**config.mk**
```make
export PLATFORM = asap7
export DESIGN_NAME = pipe_regmux_nx1
export DESIGN_NICKNAME = d
export VERILOG_FILES = /design/src/rtl/pipe_regmux_nx1.sv
export SDC_FILE = /design/constraint.sdc
export NUM_CORES = 1
export LEC_CHECK = 0
export ABC_CLOCK_PERIOD_IN_PS = 140
export BUFFER_PORTS_ARGS = -buffer_cell BUFx2_ASAP7_75t_R
export CELL_PAD_IN_SITES_DETAIL_PLACEMENT = 1
export CELL_PAD_IN_SITES_GLOBAL_PLACEMENT = 1
export CORE_UTILIZATION = 32
export CORNER = BC
export DETAILED_ROUTE_END_ITERATION = 16
export HOLD_SLACK_MARGIN = 8.0
export PLACE_DENSITY_LB_ADDON = 0.1
export SLEW_MARGIN = 20
export SYNTH_ARGS = -nofsm -noshare
export SYNTH_HDL_FRONTEND = slang
export SYNTH_SLANG_ARGS = --single-unit
```
**constraint.sdc**
```tcl
# times in ps, capacitances in fF
create_clock -name clk -period 140 [get_ports clk]
set_clock_uncertainty 15 [all_clocks]
set_input_delay 7 -clock clk [delete_from_list [all_inputs] [get_ports clk]]
set_output_delay 7 -clock clk [all_outputs]
set_load 1 [all_outputs]
```
**src/rtl/pipe_regmux_nx1.sv**
```systemverilog
// pipe_regmux_nx1: N-input, WIDTH-bit selector feeding a pipeline register.
// Supports stall/flush, flags out-of-range selects and keeps a saturating error count.
module pipe_regmux_nx1 #(
   parameter int               WIDTH     = 5,
   parameter int               NUM_IN    = 4,
   parameter int               SEL_W     = 2,
   parameter logic [WIDTH-1:0] RESET_VAL = '0,
   parameter int               ERR_W     = 8
) (
   input  logic                    clk,
   input  logic                    reset,
   input  logic                    stall,
   input  logic                    flush,
   input  logic                    in_valid,
   input  logic [SEL_W-1:0]        sel,
   input  logic [NUM_IN*WIDTH-1:0] in_bus,
   output logic [WIDTH-1:0]        out,
   output logic                    out_valid,
   output logic [SEL_W-1:0]        out_sel,
   output logic                    sel_err,
   output logic [ERR_W-1:0]        err_cnt
);

   localparam logic [ERR_W-1:0] ERR_MAX = {ERR_W{1'b1}};

   logic [WIDTH-1:0] out_d,       out_q;
   logic             out_valid_d, out_valid_q;
   logic [SEL_W-1:0] out_sel_d,   out_sel_q;
   logic             sel_err_d,   sel_err_q;
   logic [ERR_W-1:0] err_cnt_d,   err_cnt_q;

   logic [WIDTH-1:0] sel_data_s;
   logic             sel_ok_s;

   // Compare-per-input decode: never slices past the bus, and range check falls out for free.
   always_comb begin
      sel_data_s = RESET_VAL;
      sel_ok_s   = 1'b0;
      for (int k = 0; k < NUM_IN; k++) begin
         sel_data_s = (sel == SEL_W'(k)) ? in_bus[k*WIDTH +: WIDTH] : sel_data_s;
         sel_ok_s   = sel_ok_s | (sel == SEL_W'(k));
      end
   end

   // Next-state: flush > stall > load; reset is applied in the register process.
   always_comb begin
      out_d       = out_q;
      out_valid_d = out_valid_q;
      out_sel_d   = out_sel_q;
      sel_err_d   = sel_err_q;
      err_cnt_d   = err_cnt_q;
      if (flush) begin
         out_d       = RESET_VAL;
         out_valid_d = 1'b0;
         out_sel_d   = {SEL_W{1'b0}};
         sel_err_d   = 1'b0;
      end else if (stall) begin
         out_d       = out_q;
      end else if (in_valid) begin
         out_sel_d = sel;
         if (sel_ok_s) begin
            out_d       = sel_data_s;
            out_valid_d = 1'b1;
            sel_err_d   = 1'b0;
         end else begin
            out_d       = RESET_VAL;
            out_valid_d = 1'b0;
            sel_err_d   = 1'b1;
            err_cnt_d   = (err_cnt_q == ERR_MAX) ? err_cnt_q : err_cnt_q + ERR_W'(1);
         end
      end else begin
         out_valid_d = 1'b0;
         sel_err_d   = 1'b0;
      end
   end

   // Pipeline register with synchronous reset.
   always_ff @(posedge clk) begin
      if (reset) begin
         out_q       <= RESET_VAL;
         out_valid_q <= 1'b0;
         out_sel_q   <= {SEL_W{1'b0}};
         sel_err_q   <= 1'b0;
         err_cnt_q   <= {ERR_W{1'b0}};
      end else begin
         out_q       <= out_d;
         out_valid_q <= out_valid_d;
         out_sel_q   <= out_sel_d;
         sel_err_q   <= sel_err_d;
         err_cnt_q   <= err_cnt_d;
      end
   end

   assign out       = out_q;
   assign out_valid = out_valid_q;
   assign out_sel   = out_sel_q;
   assign sel_err   = sel_err_q;
   assign err_cnt   = err_cnt_q;

endmodule

```
# --- Yosys cells after proc, flatten, opt, wreduce, memory -nomap -nowiden ---
# Index checks and enable logic that the tools add are counted.
# Widths: inputs -> output; s select.
totals:
  register_bits: 17
  output_inout_bits: 17
classes:
  addsub: 1
  n_eq_ne: 4
  mux: 9
  bitwise_logic: 7
  n_reduce_logical: 4
ops:
  columns: ["cell", "count"]
  rows:
  - ["$mux 5", 5]
  - ["$add 8x1->8 const B", 1]
  - ["$eq 8x8->1 const B", 1]
  - ["$reduce_and 5->1", 1]
  - ["$eq 2x2->1 const B", 2]
  - ["$mux 1", 4]
  - ["$not 1->1", 4]
  - ["$or 1x1->1", 3]
  - ["$eq 2x1->1 const B", 1]
  - ["$logic_not 2->1", 1]
  - ["$reduce_and 2->1", 1]
  - ["$reduce_or 2->1", 1]

# --- Longest topological paths before layout ---
# Gate-level depths: netlist of run 1.
depth:
  word_depth: 6
  ltp_mapped: 4

# --- Worst setup path before layout of run 1 ---
# No wires, ideal clock.
synth_path:
  path_kind: "input to register"
  startpoint: "in sel[0]"
  endpoint: "reg out_q[4] (netlist: out[4])"
  arrival_time_ps: 70.9
  setup_slack_ps: 38.7
  cell_stages: 4
  cell_sequence: "BUFx3 -> INVx2 -> OA22x2 -> AO32x1"
synth_between:
  elab_chain_len: 6
synth_lines:
  columns: ["element", "line_no", "source"]
  rows:
  - ["from (decl)", "15", "input logic [SEL_W-1:0] sel,"]
  - ["$logic_not 2->1", "40, 41", null]
  - ["$mux 5 (4 in series)", "40", "sel_data_s = (sel == SEL_W'(k)) ? in_bus[k*WIDTH +: WIDTH] : sel_data_s;"]
  - ["$mux 5 *", "61", "if (sel_ok_s) begin"]
  - ["to (signal assigned)", "86", "out_q <= out_d;"]
  - ["to (decl)", "26", "logic [WIDTH-1:0] out_d, out_q;"]
# Every way passes the cells marked *; elsewhere a longest branch is shown, timed or not.
# A chain may end at the register's enable or synchronous reset.

# --- Worst setup path in the final report of run 1 ---
layout_path:
  startpoint: "in reset"
  endpoint: "reg out_q[3] (netlist: out[3])"
layout_between:
  elab_chain_len: 1
layout_lines:
  columns: ["element", "line_no", "source"]
  rows:
  - ["from (decl)", "11", "input logic reset,"]
  - ["$reduce_or 2->1 (no line)", null, null]
# Every way passes these cells.

==> results by group, run 1 <==
Logic synthesis
  • Synth Flop Type: DFFHQNx1
  • Yosys top cell area share: between 20% and 30%
  • Post-Syn Area: 8.602 µm²
  • Synth Register Bits: 8
  • Count leader, synth: AND2x2
  • Compound-gate portion of the synthesized area: 37.97%
  • Simple logic cell fraction of the synthesized area: around 18%
  • Commonest cells in the netlist: 11 x AND2x2, 10 x INVx1, 9 x AO211x2, 9 x BUFx2, 8 x DFFHQNx1
  • Fraction of registers with async set/reset: 0%
  • Largest family of logic cells by synthesized area: compound AO/OA/AOI/OAI gates
  • Sequential area share after synthesis: 27.12%
  • Leading area contributor after synthesis: DFFHQNx1
  • Syn Inst Count: 68
  • Post-Syn Area per Cell: 0.1265 µm²
  • Xor and xnor area share after synthesis: 0%
  • Largest cells by area after synthesis: DFFHQNx1 27%, AO211x2 24%, AND2x2 11%, BUFx2 7.6%, AO32x1 6.8%
  • Library cells used by synthesis: 18
  • Adder-cell share of the synthesized area: 0%
  • Ys Warns: 1

Floorplan
  • Initial Util: 34.50%
  • Core area: 24.93 µm²
  • Rows: 18
  • Die ar.: 51.61 µm²
  • Die width: 7.184 µm
  • I/O Pins: 44
  • DIE HEIGHT: 7.184 µm

Placed design
  • IO Port Bufs: 34
  • GP Congestion: between 0.4 and 0.5
  • Dpl hpwl: 166.6 µm
  • Placed cells: roughly 140

STA
  • Post-layout min period: 117.6 ps
  • Setup violators final: 0
  • Final Max Slew Viols: 0
  • TNS Setup: 0 ps
  • Worst relative slew slack: 89.40%
  • Max Clk Rate: between 8000 and 9000 MHz
  • Crit share post-route: 83.98%
  • Worst-Margin Slew: 33.91 ps
  • Hold Slack: approximately 9 ps
  • RSZ-0062 raised after global routing: no
  • Final Hold Vio Count: 0

Clocking
  • Clk sinks: 8
  • CTS root buf: BUFx2
  • Clk slew on worst S/H paths: 12 ps
  • Setup Buffers After CTS: 0
  • Max clock buf depth: 2
  • Clock latency on the worst-skew pair: 27 ps
  • CTS tree: built
  • H-tree depth: 1
  • CTS buffer count: 3

Route
  • First-pass DRT Iterations: 2
  • Average wire per standard cell: 1.366 µm
  • WL final: 224 µm
  • Vias/cell: 4.921
  • Drc violations: 0
  • ANT nets after route: 0
  • Via count: about 810
  • 1st-iter DRT viols: 2

Cells and area
  • Layout cell share with drive strength beyond 1: 71.09%
  • Finished Layout Cells: 164
  • Ant diodes: 0
  • Area growth from synthesis to layout: 59.50%
  • Fin nets: 157

Global route
  • Total global routing overflow: 0
  • Global-route wire length before repair: approximately 360 µm
  • Vias in the first global route: 926
  • Overall global routing resource usage: 5.641%
  • Pin count of the biggest net entering global routing: 12

Worst hold path
  • Worst hold-check path type: input port to flop

Outcome
  • Outcome: complete, no violations

Job
  • Max cap viols: 0

Power
  • Worst vdd ir: 0.005617 V
  • Leak: between 0.007 and 0.008 µW
  • PD cells: 16190 nW/µm²
  • Tot Pwr: 222.1 µW

Worst setup path
  • Required @ worst endpoint: 145 ps
  • CP arrival: about 120 ps
  • Crit path launch type: input port
  • Crit Path Category: input port to flop
  • CP Capture Type: flop
  • Crit-path max FO: 5
==> flip-flops by register name, summed over array words and instances, names as in the netlist <==
register / count
out: 5
out_valid: 1
out_sel: 2
==> worst max-delay path, cell delays in order <==
cell    delay (ps)
BUFx2           11
BUFx2           12
BUFx2           13
NOR2x1           8
BUFx2           17
OA21x2          21
AO32x1          19
BUFx2           13
==> power breakdown <==
group          switching [µW]  internal, µW  leakage (µW)
Sequential              0.714          89.8       0.00131
Combinational            28.8          44.1       0.00628
Clock                    29.9          28.8      0.000130
==> per-stage QoR <==
stage / instance area, µm² / utilization, % / setup slack [ps]
floorplan: 8.952 / - / 38.71
global placement: 11.68 / 46.84 / 13.80
detailed placement: 11.68 / 46.84 / 13.14
CTS: 13.72 / 55.03 / 23.61
global route: 13.72 / 55.03 / 19.42
finish: 13.72 / 55.03 / 22.42
==> final timing paths <==
| path | slack, ps | from | cells after the start | endpoint |
|---|---|---|---|---|
| max | 22 | reset | 8 | out[3] |
| min | 9 | in_bus[19] | 4 | out[4] |
| max reg2reg | 34 | out_valid | 4 | out_valid |
| min reg2reg | 37 | out_sel[1] | 2 | out_sel[1] |
==> repair_timing <==
item	CTS	global route
hold endpoints to repair	8	0
hold buffers	25	0
gates resized for setup	0	0
setup endpoints to repair	0	0
==> layer usage <==
layer	share of wire, %	wire, µm	global-route usage (%)
M3	44	98	10.24
M2	33	73	9.642
M5	12	26	4.941
M6	0	0	0
M4	11	25	3.279
M7	0	0	0
==> logic make-up (layout without fill, tap and decap cells) <==
kind of cell / after synthesis / count (layout)
buf+inv: 23 / 75
compound gates: 19 / 19
simple gates: 17 / 17
flops: 8 / 8
other cells: 1 / 9
==> area by class of cell <==
type | instances | area [µm²]
clock buffers | 3 | 0.2187
fillers | 216 | 11.21
flip-flops and latches | 8 | 2.333
well taps | 36 | 1.050
repair buffers | 60 | 4.389
multi-input cells | 36 | 4.782
tie cells | 9 | 0.3937
inverters | 12 | 0.5540
==> cells in the final DEF, fill, tap and decap left out <==
cell,count
AND2x2,11
AND3x1,1
AO211x2,9
AO32x1,5
BUFx2,62
BUFx3,1
DFFHQNx1,8
INVx1,10
INVx2,2
NAND2x1,1
NOR2x1,1
OA211x2,2
OA21x2,2
OA22x2,1
OR2x4,1
OR3x1,2
TIELOx1,9
No activity file was read; power rests on OpenSTA's default activity.
==> run 2: changes to the inputs <==
--- a/config.mk
+++ b/config.mk
@@ -5,11 +5,11 @@
 export SDC_FILE = /design/constraint.sdc
 export NUM_CORES = 1
 export LEC_CHECK = 0
-export ABC_CLOCK_PERIOD_IN_PS = 140
+export ABC_CLOCK_PERIOD_IN_PS = 110
 export BUFFER_PORTS_ARGS = -buffer_cell BUFx2_ASAP7_75t_R
 export CELL_PAD_IN_SITES_DETAIL_PLACEMENT = 1
 export CELL_PAD_IN_SITES_GLOBAL_PLACEMENT = 1
-export CORE_UTILIZATION = 32
+export CORE_UTILIZATION = 30
 export CORNER = BC
 export DETAILED_ROUTE_END_ITERATION = 16
 export HOLD_SLACK_MARGIN = 8.0
==> constraint.sdc (replaced) <==
# times in ps, capacitances in fF
create_clock -name clk -period 110 [get_ports clk]
set_clock_uncertainty 15 [all_clocks]
set_input_delay 5.5 -clock clk [delete_from_list [all_inputs] [get_ports clk]]
set_output_delay 5.5 -clock clk [all_outputs]
set_load 1 [all_outputs]
==> run 2 against run 1 <==
Compared with the run above: combinational power rose by 51%; core utilization rose by 0.40 points; design area rose by 9.7%; global-route usage rose by 0.13 points; count of clock-buffer cells in the layout did not move; register-to-register slack got worse by 30 ps; highest routed layer unchanged; cell count rose by 10%; sequential power rose by 27%; clock power rose by 26%; largest cell class is now non-clock buffers; critical path type is now flop to output pin.
==> results by group, run 2 (synthesized netlist as in run 1, its figures left out) <==
Placed design
  • Dpl hpwl: 170.1 µm (+2.1%)
  • IO Port Bufs: 34 (unchanged)
  • DP Area: 12.23 µm² (+4.7%)
  • GP Congestion: 0.4789 (-0.35%)

Cells and area
  • Area growth from synthesis to layout: 74.92%
  • Finished Cell Area: 15.05 µm² (+9.7%)
  • Max reg flops: 5 (unchanged)
  • Most frequent cells in the layout: 69 x BUFx2, 11 x AND2x2, 10 x INVx1
  • Layout cell share with drive strength beyond 1: 74.13% (+3.0 points)
  • Commonest non-fill, non-tap cell in the layout: BUFx2
  • Ant diodes: 0 (unchanged)
  • Layout filler cell count: 235 (+8.8%)
  • Fin nets: 172 (+9.6%)
  • Core Util, Final: 55.42% (+0.40 points)

Route
  • Vias/cell: 4.597 (-6.6%)
  • Average wire per standard cell: 1.249 µm (-8.6%)
  • First-pass DRT Iterations: 2 (unchanged)
  • ANT nets after route: 0 (unchanged)
  • Via count: 832 (+3.1%)
  • WL final: 226 µm (+0.89%)
  • Drc violations: 0 (unchanged)
  • 1st-iter DRT viols: 9 (+7)

Clocking
  • Clock latency on the worst-skew pair: 27 ps (about the same)
  • Max clock buf depth: 2 (unchanged)
  • Clk slew on worst S/H paths: 12 ps (about the same)
  • Clk sinks: 8 (unchanged)
  • CTS buffer count: 3 (unchanged)
  • CTS tree: built
  • CTS root buf: BUFx2
  • H-tree depth: 1 (unchanged)

Worst setup path
  • Crit-path max FO: 2 (-3)
  • Crit path launch type: flop
  • Crit Path Category: flop to output pin
  • CP Capture Type: output pin
  • Required @ worst endpoint: 90 ps (-56 ps)
  • CP arrival: 86 ps (-37 ps)
  • Setup crit start: out[3]
  • Reg2reg start: out_valid

Power
  • PD cells: 19920 nW/µm² (+23%)
  • Worst vdd ir: 0.007012 V (+25%)
  • Leak: 0.008613 µW (+11%)

Job
  • Max cap viols: 0 (unchanged)

Floorplan
  • Core area: 27.15 µm² (+8.9%)
  • I/O Pins: 44 (unchanged)
  • Initial Util: 31.69% (-2.8 points)
  • DIE HEIGHT: 7.354 µm (+2.4%)
  • Die ar.: 54.08 µm² (+4.8%)
  • Die width: 7.354 µm (+2.4%)
  • Rows: 19 (+1)

Worst hold path
  • HP Start: flush
  • Worst hold-check path type: input port to flop

STA
  • Final Max Slew Viols: 0 (unchanged)
  • Setup violators final: 0 (unchanged)
  • Worst-Margin Slew: 34.81 ps (+0.8943 ps)
  • RSZ-0062 raised after global routing: no
  • Final Hold Vio Count: 0 (unchanged)
  • Hold Slack: 9.272 ps (+0.4690 ps)
  • Max Clk Rate: roughly 9400 MHz
  • Post-layout min period: about 110 ps
  • Worst relative slew slack: 89.12% (-0.28 points)
  • Crit share post-route: between 90 and 100%

Global route
  • Overall global routing resource usage: 5.773% (+0.13 points)
  • Global-route wire length before repair: 384 µm (+7.9%)
  • Total global routing overflow: 0 (unchanged)
  • Pin count of the biggest net entering global routing: 10 (-2)
  • Vias in the first global route: 947 (+2.3%)

Outcome
  • Outcome: complete, no violations
==> run 2: cell types whose count changed in the layout (fill, tap and decap cells not counted), sizes merged <==
cell	before	now
BUF	63	78
==> run 2: final cells by class <==
| class | instances | area, µm² | share of cell area [%] |
|---|---|---|---|
| clock buffer | 3 | 0.2187 | 1.453 |
| inverter | 12 | 0.5540 | 3.682 |
| multi-input combinational | 36 | 4.782 | 31.78 |
| sequential | 8 | 2.333 | 15.50 |
| tap | 38 | 1.108 | 7.364 |
| tie | 9 | 0.3937 | 2.616 |
| timing repair buffer | 75 | 5.657 | 37.60 |
==> run 2: worst max-delay path, cell delays in order, from the launching register on <==
cell and delay [ps]:
DFFHQNx1 36, INVx1 9, BUFx3 14
==> run 2: metal layers <==
metal / up-vias / GRT usage [%] / wire length (µm)
M4: 24 / 2.818 / 23
M3: 53 / 12.19 / 110
M6: 0 / 0 / 0
M2: 390 / 9.346 / 73
M5: 0 / 3.951 / 19
M7: - / 0 / 0
M1: 365 / - / -
==> run 2: path summary, 6_finish.rpt <==
path                                  end  slack (ps)  cells after the start
worst max-delay path               out[3]           3                      2
worst max register to register  out_valid           4                      4
worst min-delay path               out[2]           9                      4
worst min register to register     out[4]          29                      2
==> run 2: power by group <==
| part | leakage [µW] | total [µW] | internal [µW] | switching [µW] |
|---|---|---|---|---|
| combinational | 0.00717 | 110 | 69.7 | 40.5 |
| clock | 0.000130 | 74.2 | 36.6 | 37.7 |
| sequential | 0.00131 | 115 | 114 | 0.883 |
| total | 0.00861 | 300 | 221 | 79.1 |
==> run 2: repair_timing <==
action | 4_1_cts | 5_1_grt
setup buffers | 0 | 0
hold buffers | 35 | 0
endpoints found under the setup margin | 0 | 3
hold endpoints to repair | 8 | 0
resized for setup | 0 | 3
==> run 2: per-stage QoR <==
stage / setup slack [ps] / power [µW] / TNS [ps] / instances
2_1_floorplan: 10.08 / 171.2 / 0 / 76
3_3_place_gp: -8.290 / 198.9 / -40.75 / 143
3_5_place_dp: -8.678 / 199.1 / -42.66 / 143
4_1_cts: 2.375 / 298.5 / 0 / 181
5_1_grt: 0.2096 / 309.1 / 0 / 181
6_report: 3.453 / 299.7 / 0 / 181
==> run 3: changes to the inputs <==
--- a/config.mk
+++ b/config.mk
@@ -14,6 +14,7 @@
 export DETAILED_ROUTE_END_ITERATION = 16
 export HOLD_SLACK_MARGIN = 8.0
 export PLACE_DENSITY_LB_ADDON = 0.1
+export SETUP_SLACK_MARGIN = 5.0
 export SLEW_MARGIN = 20
 export SYNTH_ARGS = -nofsm -noshare
 export SYNTH_HDL_FRONTEND = slang
==> run 3 against run 2 <==
Compared with the run above: sequential power is essentially flat; wire length grew 3.1%; total power grew 0.87%; die area is the same; sequential cell count is the same; core utilization grew 0.91 points; count of clock-buffer cells in the layout is the same; largest cell class unchanged; largest power group unchanged.
==> results by group, run 3 (synthesized netlist as in run 1, its figures left out) <==
Outcome
  • Outcome: complete, no violations

STA
  • Final Max Slew Viols: 0 (unchanged)
  • Worst-Margin Slew: 34.81 ps (unchanged)
  • Setup violators final: 0 (unchanged)
  • RSZ-0062 raised after global routing: yes
  • Post-layout min period: 106.2 ps (-0.3907 ps)
  • Crit share post-route: 96.51% (-0.36 points)
  • Final Hold Vio Count: 0 (unchanged)
  • Worst relative slew slack: 89.12% (unchanged)
  • Max Clk Rate: 9420 MHz (+0.37%)
  • Final WS setup: 3.844 ps (+0.3907 ps)

Placed design
  • DP Area: 12.23 µm² (unchanged)
  • GP Congestion: 0.4789 (unchanged)
  • Dpl hpwl: 170.1 µm (unchanged)
  • Pre-CTS worst setup slack: -8.678 ps (unchanged)
  • IO Port Bufs: 34 (unchanged)

Global route
  • Total global routing overflow: 0 (unchanged)
  • Overall global routing resource usage: 5.941% (+0.17 points)
  • Pin count of the biggest net entering global routing: 10 (unchanged)
  • Global-route wire length before repair: 393 µm (+2.3%)
  • Vias in the first global route: 960 (+1.4%)

Route
  • Via count: 847 (+1.8%)
  • WL final: 233 µm (+3.1%)
  • DRT M2 WL: 72 µm (-1.4%)
  • 1st-iter DRT viols: 5 (-4)
  • Top layer in use: M5
  • Drc violations: 0 (unchanged)
  • Vias/cell: 4.628 (+0.69%)
  • ANT nets after route: 0 (unchanged)
  • First-pass DRT Iterations: 2 (unchanged)
  • M3 wire len: 115 µm (+4.5%)
  • WL M4: 24 µm (+4.3%)
  • Average wire per standard cell: 1.273 µm (+2.0%)

Floorplan
  • Rows: 19 (unchanged)
  • Die width: 7.354 µm (unchanged)
  • Die ar.: 54.08 µm² (unchanged)
  • I/O Pins: 44 (unchanged)
  • Initial Util: 31.69% (unchanged)
  • DIE HEIGHT: 7.354 µm (unchanged)
  • Core area: 27.15 µm² (unchanged)

Worst setup path
  • Required @ worst endpoint: 90 ps (about the same)
  • CP max stage delay: 36 ps (about the same)
  • Crit-path max FO: 2 (unchanged)
  • Crit Path Category: flop to output pin
  • Crit-path leading delay family: flip-flops
  • CP arrival: 86 ps (about the same)
  • CP Capture Type: output pin
  • R2R Setup Slk: 12 ps (+8 ps)
  • Crit-path cells: INVx1 > BUFx3
  • Worst path slowest cell: DFFHQNx1
  • WP buf/inv: 2 (unchanged)
  • Crit path launch type: flop

Job
  • Max cap viols: 0 (unchanged)

Clocking
  • Clk sinks: 8 (unchanged)
  • CTS tree: built
  • Max clock buf depth: 2 (unchanged)
  • H-tree depth: 1 (unchanged)
  • CTS buffer count: 3 (unchanged)
  • CTS root buf: BUFx2
  • Clock latency on the worst-skew pair: 28 ps (about the same)
  • Clk slew on worst S/H paths: 12 ps (about the same)

Cells and area
  • Layout cell share with drive strength beyond 1: 74.48% (+0.36 points)
  • Ant diodes: 0 (unchanged)
  • Finished Cell Area: 15.29 µm² (+1.6%)
  • Area of the multi-input gates: 4.782 µm² (unchanged)
  • Commonest non-fill, non-tap cell in the layout: BUFx2
  • Max reg flops: 5 (unchanged)
  • Fin nets: 174 (+1.2%)
  • Area growth from synthesis to layout: 77.80%
  • Register area: 2.333 µm² (unchanged)
  • Layout filler cell count: 236 (+0.43%)
  • Most frequent cells in the layout: 64 x BUFx2, 15 x BUFx3, 11 x AND2x2

Power
  • Internal power: 223.0 µW (+1.1%)
  • Worst vdd ir: 0.006942 V (-1.0%)
  • P_sw: 79.33 µW (+0.30%)
  • Gate power share: 37.5% (+0.7 points)
  • Clock share of power: 24.4% (-0.4 points)
  • Leak: 0.008911 µW (+3.5%)
  • PD cells: 19770 nW/µm² (-0.76%)
  • Switch share: 26.24% (-0.15 points)
  • Flop pwr share: 38.1% (-0.3 points)

Worst hold path
  • Worst hold-check path type: input port to flop
run 3: per-layer routing:
layer	track usage, %	up-vias
M1	-	369
M2	9.633	399
M3	12.49	55
M4	2.818	24
M5	4.198	0
M6	0	0
M7	0	-
run 3: final timing paths:
check	startpoint	end	cells after the start
max	out[3]	out[3]	2
min	flush	out_valid	5
max reg2reg	out_sel[0]	out_sel[0]	3
min reg2reg	out[4]	out[4]	2
run 3: stage by stage:
stage                     instances  utilization [%]  power (µW)  hold WS [ps]  setup TNS (ps)
after floorplan                  76                -       171.2         2.903               0
after global placement          143            45.06       198.9         15.83          -40.75
after detailed placement        143            45.06       199.1         16.05          -42.66
after CTS                       182            55.96       300.9         8.662               0
after global routing            183            56.34       312.4         8.364               0
final                           183            56.34       302.3         8.095               0
run 3: layout make-up:
| class | count | area share [%] |
|---|---|---|
| Timing Repair Buffer | 77 | 38.61 |
| Multi-Input combinational cell | 36 | 31.27 |
| Inverter | 12 | 3.623 |
| Clock buffer | 3 | 1.430 |
| Tap cell | 38 | 7.245 |
| Tie cell | 9 | 2.574 |
| Sequential cell | 8 | 15.25 |
run 3: repair_timing:
action	in CTS	in global routing
endpoints found under the hold margin	8	0
pin swaps	0	1
resized for setup	8	1
endpoints found under the setup margin	8	11
setup buffers	0	1
hold buffers	36	0
run 3: power by group through the flow:
| stage | logic, µW | clock network [µW] | registers, µW |
|---|---|---|---|
| finish | 113 | 73.8 | 115 |
| global route | 118 | 78.8 | 115 |
| CTS | 111 | 74.7 | 115 |
| detailed placement | 80.6 | 0 | 118 |
| global placement | 80.4 | 0 | 118 |
| floorplan | 52.8 | 0 | 118 |
run 3: tightest hold or removal path: stages:
cell,delay (ps)
BUFx2,10
BUFx2,12
NOR2x1,10
BUFx3,14
OA21x2,11
